==> config.mk <==
export PLATFORM = asap7
export DESIGN_NAME = multi_seg_ctrl
export DESIGN_NICKNAME = d
export VERILOG_FILES = /design/src/rtl/multi_seg_ctrl.sv
export SDC_FILE = /design/constraint.sdc
export NUM_CORES = 1
export LEC_CHECK = 0
export BUFFER_PORTS_ARGS = -buffer_cell BUFx4_ASAP7_75t_R
export CAP_MARGIN = 20
export CELL_PAD_IN_SITES_DETAIL_PLACEMENT = 1
export CELL_PAD_IN_SITES_GLOBAL_PLACEMENT = 2
export CORE_MARGIN = 1.5
export CORE_UTILIZATION = 31
export CORNER = TC
export DETAILED_ROUTE_END_ITERATION = 12
export PLACE_DENSITY = 0.89
export SYNTH_ARGS = -nofsm -noshare
export SYNTH_HDL_FRONTEND = slang
export SYNTH_SLANG_ARGS = --single-unit
==> constraint.sdc <==
# times in ps, capacitances in fF
create_clock -name clk -period 600 [get_ports clk]
set_input_delay 30 -clock clk [delete_from_list [all_inputs] [get_ports clk]]
set_output_delay 30 -clock clk [all_outputs]
set_load 1 [all_outputs]
==> src/rtl/multi_seg_ctrl.sv <==
// multi_seg_ctrl -- control FSM for the multi-cycle R/I/J CPU datapath.
//
// Steps each instruction through fetch, decode, execute, memory and
// write-back. It drives every datapath enable and mux select from the IR
// fields and the ALU flags.
//
// Ports
//   clk, rst             clock; asynchronous active-high reset
//   opcode, funct        IR[31:26], IR[5:0]
//   ZF, OF               ALU zero / signed-overflow flags (current cycle)
//   PC_Write, PC_Src     PC load enable and source select
//   IorD, Mem_Write      memory address select, memory write enable
//   IR_Write             instruction register load enable
//   Reg_Write, RegDst    register file write enable, destination select
//   MemToReg             write-back data select
//   ALU_SrcA, ALU_SrcB   ALU operand selects
//   ALU_OP               ALU operation
//   state                current state (debug)
//   halted               high while parked in HALT
//   illegal              one-cycle pulse in DECODE for unsupported encodings
module multi_seg_ctrl #(
  parameter logic [5:0] HALT_OPCODE = 6'b111111
) (
  input  logic       clk,
  input  logic       rst,
  input  logic [5:0] opcode,
  input  logic [5:0] funct,
  input  logic       ZF,
  input  logic       OF,
  output logic       PC_Write,
  output logic [1:0] PC_Src,
  output logic       IorD,
  output logic       Mem_Write,
  output logic       IR_Write,
  output logic       Reg_Write,
  output logic       RegDst,
  output logic       MemToReg,
  output logic       ALU_SrcA,
  output logic [1:0] ALU_SrcB,
  output logic [3:0] ALU_OP,
  output logic [3:0] state,
  output logic       halted,
  output logic       illegal
);

  localparam logic [3:0] S_FETCH = 4'd0,  S_DECODE = 4'd1,  S_EXEC_R   = 4'd2,
                         S_WB_R  = 4'd3,  S_EXEC_I = 4'd4,  S_WB_I     = 4'd5,
                         S_MEM_ADDR = 4'd6, S_MEM_RD = 4'd7, S_WB_LW   = 4'd8,
                         S_MEM_WR = 4'd9, S_BRANCH = 4'd10, S_JUMP     = 4'd11,
                         S_HALT  = 4'd15;

  localparam logic [5:0] OP_RTYPE = 6'b000000, OP_ADDI = 6'b001000,
                         OP_SLTI  = 6'b001010, OP_ANDI = 6'b001100,
                         OP_ORI   = 6'b001101, OP_XORI = 6'b001110,
                         OP_LW    = 6'b100011, OP_SW   = 6'b101011,
                         OP_BEQ   = 6'b000100, OP_BNE  = 6'b000101,
                         OP_J     = 6'b000010;

  localparam logic [5:0] F_ADD = 6'b100000, F_ADDU = 6'b100001,
                         F_SUB = 6'b100010, F_SUBU = 6'b100011,
                         F_AND = 6'b100100, F_OR   = 6'b100101,
                         F_XOR = 6'b100110, F_NOR  = 6'b100111,
                         F_SLT = 6'b101010, F_SLTU = 6'b101011,
                         F_SLLV = 6'b000100;

  localparam logic [3:0] A_AND = 4'd0, A_OR = 4'd1, A_XOR = 4'd2, A_NOR = 4'd3,
                         A_ADD = 4'd4, A_SUB = 4'd5, A_SLT = 4'd6,
                         A_SLTU = 4'd7, A_SLLV = 4'd8;

  function automatic logic legal_funct(input logic [5:0] f);
    case (f)
      F_ADD, F_ADDU, F_SUB, F_SUBU, F_AND, F_OR,
      F_XOR, F_NOR, F_SLT, F_SLTU, F_SLLV: legal_funct = 1'b1;
      default:                             legal_funct = 1'b0;
    endcase
  endfunction

  function automatic logic [3:0] r_alu_op(input logic [5:0] f);
    case (f)
      F_ADD, F_ADDU: r_alu_op = A_ADD;
      F_SUB, F_SUBU: r_alu_op = A_SUB;
      F_AND:         r_alu_op = A_AND;
      F_OR:          r_alu_op = A_OR;
      F_XOR:         r_alu_op = A_XOR;
      F_NOR:         r_alu_op = A_NOR;
      F_SLT:         r_alu_op = A_SLT;
      F_SLTU:        r_alu_op = A_SLTU;
      F_SLLV:        r_alu_op = A_SLLV;
      default:       r_alu_op = A_AND;
    endcase
  endfunction

  function automatic logic [3:0] i_alu_op(input logic [5:0] op);
    case (op)
      OP_ADDI: i_alu_op = A_ADD;
      OP_SLTI: i_alu_op = A_SLT;
      OP_ANDI: i_alu_op = A_AND;
      OP_ORI:  i_alu_op = A_OR;
      OP_XORI: i_alu_op = A_XOR;
      default: i_alu_op = A_AND;
    endcase
  endfunction

  logic [3:0] state_q, next_state;
  logic       ovf;
  logic       pc_write_c, mem_write_c, ir_write_c, reg_write_c;

  always_ff @(posedge clk or posedge rst) begin
    if (rst) begin
      state_q <= S_FETCH;
      ovf     <= 1'b0;
    end else begin
      state_q <= next_state;
      // Trapping arithmetic only; overflow of the unsigned variants is ignored.
      if (state_q == S_EXEC_R)
        ovf <= OF & ((funct == F_ADD) || (funct == F_SUB));
      else if (state_q == S_EXEC_I)
        ovf <= OF & (opcode == OP_ADDI);
    end
  end

  always_comb begin
    next_state  = state_q;
    pc_write_c  = 1'b0;
    PC_Src      = 2'd0;
    IorD        = 1'b0;
    mem_write_c = 1'b0;
    ir_write_c  = 1'b0;
    reg_write_c = 1'b0;
    RegDst      = 1'b0;
    MemToReg    = 1'b0;
    ALU_SrcA    = 1'b0;
    ALU_SrcB    = 2'd0;
    ALU_OP      = A_AND;
    illegal     = 1'b0;
    case (state_q)
      S_FETCH: begin
        ir_write_c = 1'b1;
        ALU_SrcB   = 2'd1;
        ALU_OP     = A_ADD;
        pc_write_c = 1'b1;
        next_state = S_DECODE;
      end
      S_DECODE: begin
        // Branch target PC + (sext(imm) << 2) is formed here.
        ALU_SrcB = 2'd2;
        ALU_OP   = A_ADD;
        if (opcode == HALT_OPCODE)
          next_state = S_HALT;
        else if (opcode == OP_RTYPE && legal_funct(funct))
          next_state = S_EXEC_R;
        else if (opcode inside {OP_ADDI, OP_SLTI, OP_ANDI, OP_ORI, OP_XORI})
          next_state = S_EXEC_I;
        else if (opcode inside {OP_LW, OP_SW})
          next_state = S_MEM_ADDR;
        else if (opcode inside {OP_BEQ, OP_BNE})
          next_state = S_BRANCH;
        else if (opcode == OP_J)
          next_state = S_JUMP;
        else begin
          illegal    = 1'b1;
          next_state = S_FETCH;
        end
      end
      S_EXEC_R: begin
        ALU_SrcA   = 1'b1;
        ALU_OP     = r_alu_op(funct);
        next_state = S_WB_R;
      end
      S_WB_R: begin
        reg_write_c = ~ovf;
        RegDst      = 1'b1;
        next_state  = S_FETCH;
      end
      S_EXEC_I: begin
        ALU_SrcA   = 1'b1;
        ALU_SrcB   = (opcode inside {OP_ANDI, OP_ORI, OP_XORI}) ? 2'd3 : 2'd2;
        ALU_OP     = i_alu_op(opcode);
        next_state = S_WB_I;
      end
      S_WB_I: begin
        reg_write_c = ~ovf;
        next_state  = S_FETCH;
      end
      S_MEM_ADDR: begin
        ALU_SrcA   = 1'b1;
        ALU_SrcB   = 2'd2;
        ALU_OP     = A_ADD;
        next_state = (opcode == OP_LW) ? S_MEM_RD : S_MEM_WR;
      end
      S_MEM_RD: begin
        IorD       = 1'b1;
        next_state = S_WB_LW;
      end
      S_WB_LW: begin
        reg_write_c = 1'b1;
        MemToReg    = 1'b1;
        next_state  = S_FETCH;
      end
      S_MEM_WR: begin
        IorD        = 1'b1;
        mem_write_c = 1'b1;
        next_state  = S_FETCH;
      end
      S_BRANCH: begin
        ALU_SrcA   = 1'b1;
        ALU_OP     = A_SUB;
        PC_Src     = 2'd1;
        pc_write_c = ((opcode == OP_BEQ) & ZF) | ((opcode == OP_BNE) & ~ZF);
        next_state = S_FETCH;
      end
      S_JUMP: begin
        PC_Src     = 2'd2;
        pc_write_c = 1'b1;
        next_state = S_FETCH;
      end
      S_HALT: next_state = S_HALT;
      default: next_state = S_FETCH;
    endcase
  end

  // Reset holds the FSM in FETCH, whose enables would otherwise be active.
  assign PC_Write  = pc_write_c  & ~rst;
  assign Mem_Write = mem_write_c & ~rst;
  assign IR_Write  = ir_write_c  & ~rst;
  assign Reg_Write = reg_write_c & ~rst;
  assign state     = state_q;
  assign halted    = (state_q == S_HALT);

endmodule

==> flow_summary.ini, run 1 <==
[critical_path]
worst_setup_path_end_kind = output pin
cp.required_ps = 570
crit_arrival_ps = 307
slowest_delay_ps = 102
cp_cell_sequence = AND2x4, AND5x2, AND4x1, OR3x1, BUFx4
critical-path-slowest-cell = DFFASRHQNx1_ASAP7_75t_R
worstSetupPathDepth = 5
crit_type = flip-flop to output pin
critPathLaunchType = flip-flop
critical_path.top_delay_family = simple AND/OR/NAND/NOR gates
worst-path-max-fanout = 13
timing.critical_path.buf_inv = 1
rr_worst_depth = 5

[clock_tree]
cts_setup_buffers = 0
clock_latency_ps = 36
numCtsBuffers = 3
tritoncts = built
clockRootBuffer = BUFx2_ASAP7_75t_R
holdBufCountCts = 0
cts-htree-levels = 1
clock_tree_buffer_depth = 2
clkTransAtPathRegs_ps = 14
cts.sinks = 5
cts_repair_resized_insts = 0

[sta]
worst-slew-pin-transition_ps = 112
maxClockFrequency_mhz = 2970
grt_setup_unrepaired = no
finalSetupTns_ps = 0
slew_headroom_pct = 64.9
timing.final.hold_violations = 0
finalCritPeriodShare_pct = 56.2
timing.hold.ws_ps = 12.6
fin_worst_skew_ps = 2.36
setup_viol = 0
min_period_ps = 337
slew_viol_final = 0
postLayoutSetupSlackWorst_ps = 263

[finish]
final_nets = 174
area_occupied_by_multi_input_gates_um2 = 9.61
antenna_cells = 0
stdcell_count = 203
layout_common_cells = 37 x BUFx4_ASAP7_75t_R, 17 x AND3x1_ASAP7_75t_R, 12 x INVx1_ASAP7_75t_R
area_growth_pct = 40.3
leading_cell_type_in_the_layout_fill_and_taps_excluded = BUFx4_ASAP7_75t_R
seqCellArea_um2 = 1.90
layout-drive-gt1-share_pct = 47.8
num-fill-cells = 289

[global_route]
grt_use_total_pct = 5.16
first_global_vias = 1204
grt_pass1_wl_um = 597
pin_count_of_the_biggest_net_entering_global_routing = 14
grt_remaining_overflow = 0

[routing]
vias = 1273
aggregate_routed_wire_length_um = 368
route.top_layer_used = M5
post_drt_via_cell_ratio = 6.27
m3RoutedLength_um = 168
route.detailed.wl_per_inst_um = 1.81
drc_marker_count_from_the_first_detailed_route_iteration = 15
drtAntennaViolNets = 0
drt_drc_violations_left = 0
m4WireLength_um = 32
m2_length_um = 150
drt_pass1_iterations = 3

[floorplanning]
initial_standard_cell_utilization_of_the_core_pct = 32.5
pin_count = 38
die_h_um = 9.44
placeableCoreArea_um2 = 39.6
chipWidth_um = 9.44
placementRows = 23
design.die.area_um2 = 89.1

[outcome]
outcome = complete, no violations

[synthesis]
yosysUniqueCellTypes = 33
post_synth_inst_count = 118
post_synth.cell_area_avg_um2 = 0.109
yosys_register_bits = 5
synthDominantAreaCellType = DFFASRHQNx1_ASAP7_75t_R
synth.cell_area_um2 = 12.8
synth_largest_type_area_fraction_pct = 14.8
ys_warn_count = 1
ys_seq_area_share_pct = 14.8
asyncSetResetFlopFracSynth_pct = 100
netlist_top_cells_area = DFFASRHQNx1_ASAP7_75t_R 15%, AND3x1_ASAP7_75t_R 12%, OA21x2_ASAP7_75t_R 6.4%
ys_dominant_reg_cell = DFFASRHQNx1_ASAP7_75t_R

[placement]
io_buffers = 37
post-place-ws_ps = 306
place_inst = 199
post-dp-hpwl_um = 321
gp_congestion = 0.473

[pwr]
power_leakage_nw = 17.6
p_per_area_mw_per_mm2 = 5490
power.ir.vdd_worst_v = 0.00108

[hold_path]
hold_path_class = primary input to async pin

[job]
cap_violations = 0
==> synth_stat cells (all sizes together), types with 4 or more instances <==
cell type,instances
OR4,4
INV,15
OR3,5
AND3,18
OA21,8
BUF,6
NAND2,5
NOR2,7
AO21,10
AO32,4
AND2,9
DFFASRHQN,5
==> registers in the layout, indices dropped and copies added (netlist names) <==
name	flops
state	4
ovf	1
==> per-stage QoR <==
step | total power, W | utilization, % | area [µm²]
after floorplan | 0.0000604 | - | 13.0
after global placement | 0.0000831 | 44.5 | 17.6
after detailed placement | 0.0000833 | 44.5 | 17.6
after CTS | 0.000100 | 45.5 | 18.0
after global routing | 0.000103 | 45.5 | 18.0
final | 0.0000989 | 45.5 | 18.0
==> worst paths after layout <==
| kind | startpoint | endpoint | slack, ps |
|---|---|---|---|
| max in group asynchronous | rst | ovf | 569 |
| setup reg to reg | state[0] | ovf | 306 |
| hold / removal | rst | state[3] | 13 |
| min in group clk | OF | ovf | 25 |
| setup / recovery | state[0] | ALU_OP[0] | 263 |
| hold reg to reg | ovf | ovf | 84 |
==> report_power, final <==
part	internal, W	leakage, nW	switching, W
clock	0.0000120	0.512	0.00000451
combinational	0.0000380	16.3	0.0000259
sequential	0.0000102	0.756	0.00000830
total	0.0000602	17.6	0.0000387
==> cells by family (layout without fill, tap and decap cells) <==
logic type | count (synthesis) | count (layout) | synth area share, %
xor+xnor | 2 | 2 | 2.50
compound gates | 35 | 35 | 30.9
buf+inv | 21 | 56 | 10.1
flops | 5 | 5 | 14.8
other cells | 1 | 5 | 0.341
simple gates | 54 | 54 | 41.4
==> routing by layer <==
metal / global-route usage [%] / vias up
M1: - / 505
M2: 11.4 / 671
M7: 0 / -
M3: 10.2 / 78
M6: 0 / 0
M4: 1.19 / 19
M5: 2.24 / 0
==> final cells by class <==
cell class	instances	area share, %
Timing Repair Buffer	37	21.0
Tap cell	46	7.44
Clock buffer	4	2.35
Sequential cell	5	10.5
Multi-Input combinational cell	91	53.3
Tie cell	5	1.21
Inverter	15	4.21
(Power assumes the default switching activity.)
==> run 2, diff against run 1 <==
Settings changed: CORE_UTILIZATION 31 to 26, PLACE_DENSITY 0.89 to 0.8.
Clock period 600 ps to 284 ps, I/O delays scaled along.
==> run 2 against run 1 <==
Net effect: largest power group unchanged; die area is 13% higher; utilization is 4.4 points lower; first-iteration DRC count is 87% higher; hold slack worse by 3.6 ps; register-to-register slack worse by 270 ps; sequential power is 48% higher; wire length is 11% higher.
==> flow_summary.ini, run 2 (same netlist as run 1, synthesis figures left out) <==
[sta]
timing.final.hold_violations = 0
finalSetupTns_ps = 0
finalCritPeriodShare_pct = 97.4
grt_setup_unrepaired = yes
min_period_ps = 277
slew_viol_final = 0
setup_viol = 0
fin_worst_skew_ps = 1.43
maxClockFrequency_mhz = 3610
slew_headroom_pct = 78.4
postLayoutSetupSlackWorst_ps = 7.25
worst-slew-pin-transition_ps = 69.3

[routing]
route.detailed.wl_per_inst_um = 1.87
drt_drc_violations_left = 0
aggregate_routed_wire_length_um = 409
drc_marker_count_from_the_first_detailed_route_iteration = 28
drt_pass1_iterations = 2
drtAntennaViolNets = 0
post_drt_via_cell_ratio = 6.17
vias = 1351

[finish]
stdcell_count = 219
area_growth_pct = 50.6
antenna_cells = 0
leading_cell_type_in_the_layout_fill_and_taps_excluded = BUFx4_ASAP7_75t_R
largest_register_ffs = 4
layout_common_cells = 35 x BUFx4_ASAP7_75t_R, 17 x AND3x1_ASAP7_75t_R, 11 x INVx1_ASAP7_75t_R
final_nets = 186
layout-drive-gt1-share_pct = 52.1

[clock_tree]
clkTransAtPathRegs_ps = 13
tritoncts = built
clockRootBuffer = BUFx2_ASAP7_75t_R
numCtsBuffers = 3
clock_tree_buffer_depth = 2
cts-htree-levels = 1
clock_latency_ps = 36
cts.sinks = 5

[critical_path]
rr_startpoint = state[3]
cp_cell_sequence = BUFx6f, NOR2x1, AND3x1, AO21x1, OA21x2, BUFx4
setup.worst_path.start = state[3]
critPathLaunchType = flip-flop
cp.required_ps = 270
crit_arrival_ps = 263
critical_path.top_delay_family = flip-flops
critical-path-slowest-cell = DFFASRHQNx1_ASAP7_75t_R
worst_setup_path_end_kind = output pin
crit_type = flip-flop to output pin
slowest_delay_ps = 82
worst-path-max-fanout = 8
timing.critical_path.buf_inv = 2

[global_route]
grt_use_total_pct = 4.93
pin_count_of_the_biggest_net_entering_global_routing = 13
grt_remaining_overflow = 0
grt_pass1_wl_um = 633
first_global_vias = 1261

[floorplanning]
initial_standard_cell_utilization_of_the_core_pct = 27.3
chipWidth_um = 10.0
pin_count = 38
placeableCoreArea_um2 = 47.0
placementRows = 25
die_h_um = 10.0
design.die.area_um2 = 101

[pwr]
power_leakage_nw = 20.1
power.ir.vdd_worst_v = 0.00160
p_per_area_mw_per_mm2 = 11300

[placement]
io_buffers = 37
post-dp-hpwl_um = 336
gp_congestion = 0.509
post-place-ws_ps = 32.6
place_inst = 207

[job]
cap_violations = 0

[hold_path]
worst_hold_startpoint = OF
hold_path_class = primary input to flip-flop

[outcome]
outcome = complete, no violations
[run 2: cell types whose count changed in the layout (fill, tap and decap cells not counted)]
cell,change
INVx2_ASAP7_75t_R,+1
BUFx10_ASAP7_75t_R,-1
BUFx2_ASAP7_75t_R,+2
BUFx4f_ASAP7_75t_R,+3
BUFx4_ASAP7_75t_R,-2
BUFx6f_ASAP7_75t_R,+4
BUFx3_ASAP7_75t_R,+6
INVx1_ASAP7_75t_R,-1
[run 2: power breakdown]
group | leakage (nW) | switching, W | internal (W) | total (W)
clock | 0.273 | 0.00000910 | 0.0000141 | 0.0000232
sequential | 0.756 | 0.00000585 | 0.0000215 | 0.0000274
combinational | 19.1 | 0.0000732 | 0.0000953 | 0.000168
[run 2: worst paths after layout]
check,slack (ps),end,depth (start not counted)
worst max-delay path,7,PC_Write,6
worst min-delay path,9,ovf,2
worst max register to register,36,ovf,5
worst min register to register,83,ovf,2
max in group asynchronous,250,ovf,3
min in group asynchronous,16,state[0],3
[run 2: cell type report]
type | count | area, µm²
Sequential cell | 5 | 1.90
Inverter | 15 | 0.773
Fill cell | 337 | 27.7
Tie cell | 5 | 0.219
Timing Repair Buffer | 49 | 5.10
Multi-Input combinational cell | 91 | 9.61
Clock buffer | 4 | 0.292
Tap cell | 50 | 1.46
[run 2: per-stage QoR]
| step | area (µm²) | total power [W] | hold slack, ps | util, % |
|---|---|---|---|---|
| global route | 19.3 | 0.000229 | 7.10 | 41.1 |
| global placement | 18.1 | 0.000182 | 38.3 | 38.4 |
| CTS | 18.6 | 0.000209 | 8.21 | 39.5 |
| detailed placement | 18.1 | 0.000183 | 38.5 | 38.4 |
| floorplan | 13.0 | 0.000127 | 7.76 | - |
| finish | 19.3 | 0.000219 | 9.01 | 41.1 |
[run 2: routing by layer]
| metal | routed length [µm] | share of wire [%] | track usage (%) | vias up |
|---|---|---|---|---|
| M1 | - | - | - | 529 |
| M2 | 165 | 40 | 10.1 | 736 |
| M3 | 190 | 46 | 9.61 | 68 |
| M4 | 33 | 8.1 | 2.27 | 18 |
| M5 | 19 | 4.6 | 1.97 | 0 |
| M6 | 0 | 0 | 0 | 0 |
| M7 | 0 | 0 | 0 | - |
[run 2: timing repair]
action,CTS,global route
resized for setup,1,5
pin swaps,0,4
hold endpoints to repair,5,0
setup buffers,1,6
gates cloned,0,0
setup endpoints to repair,3,4
hold buffers,1,0
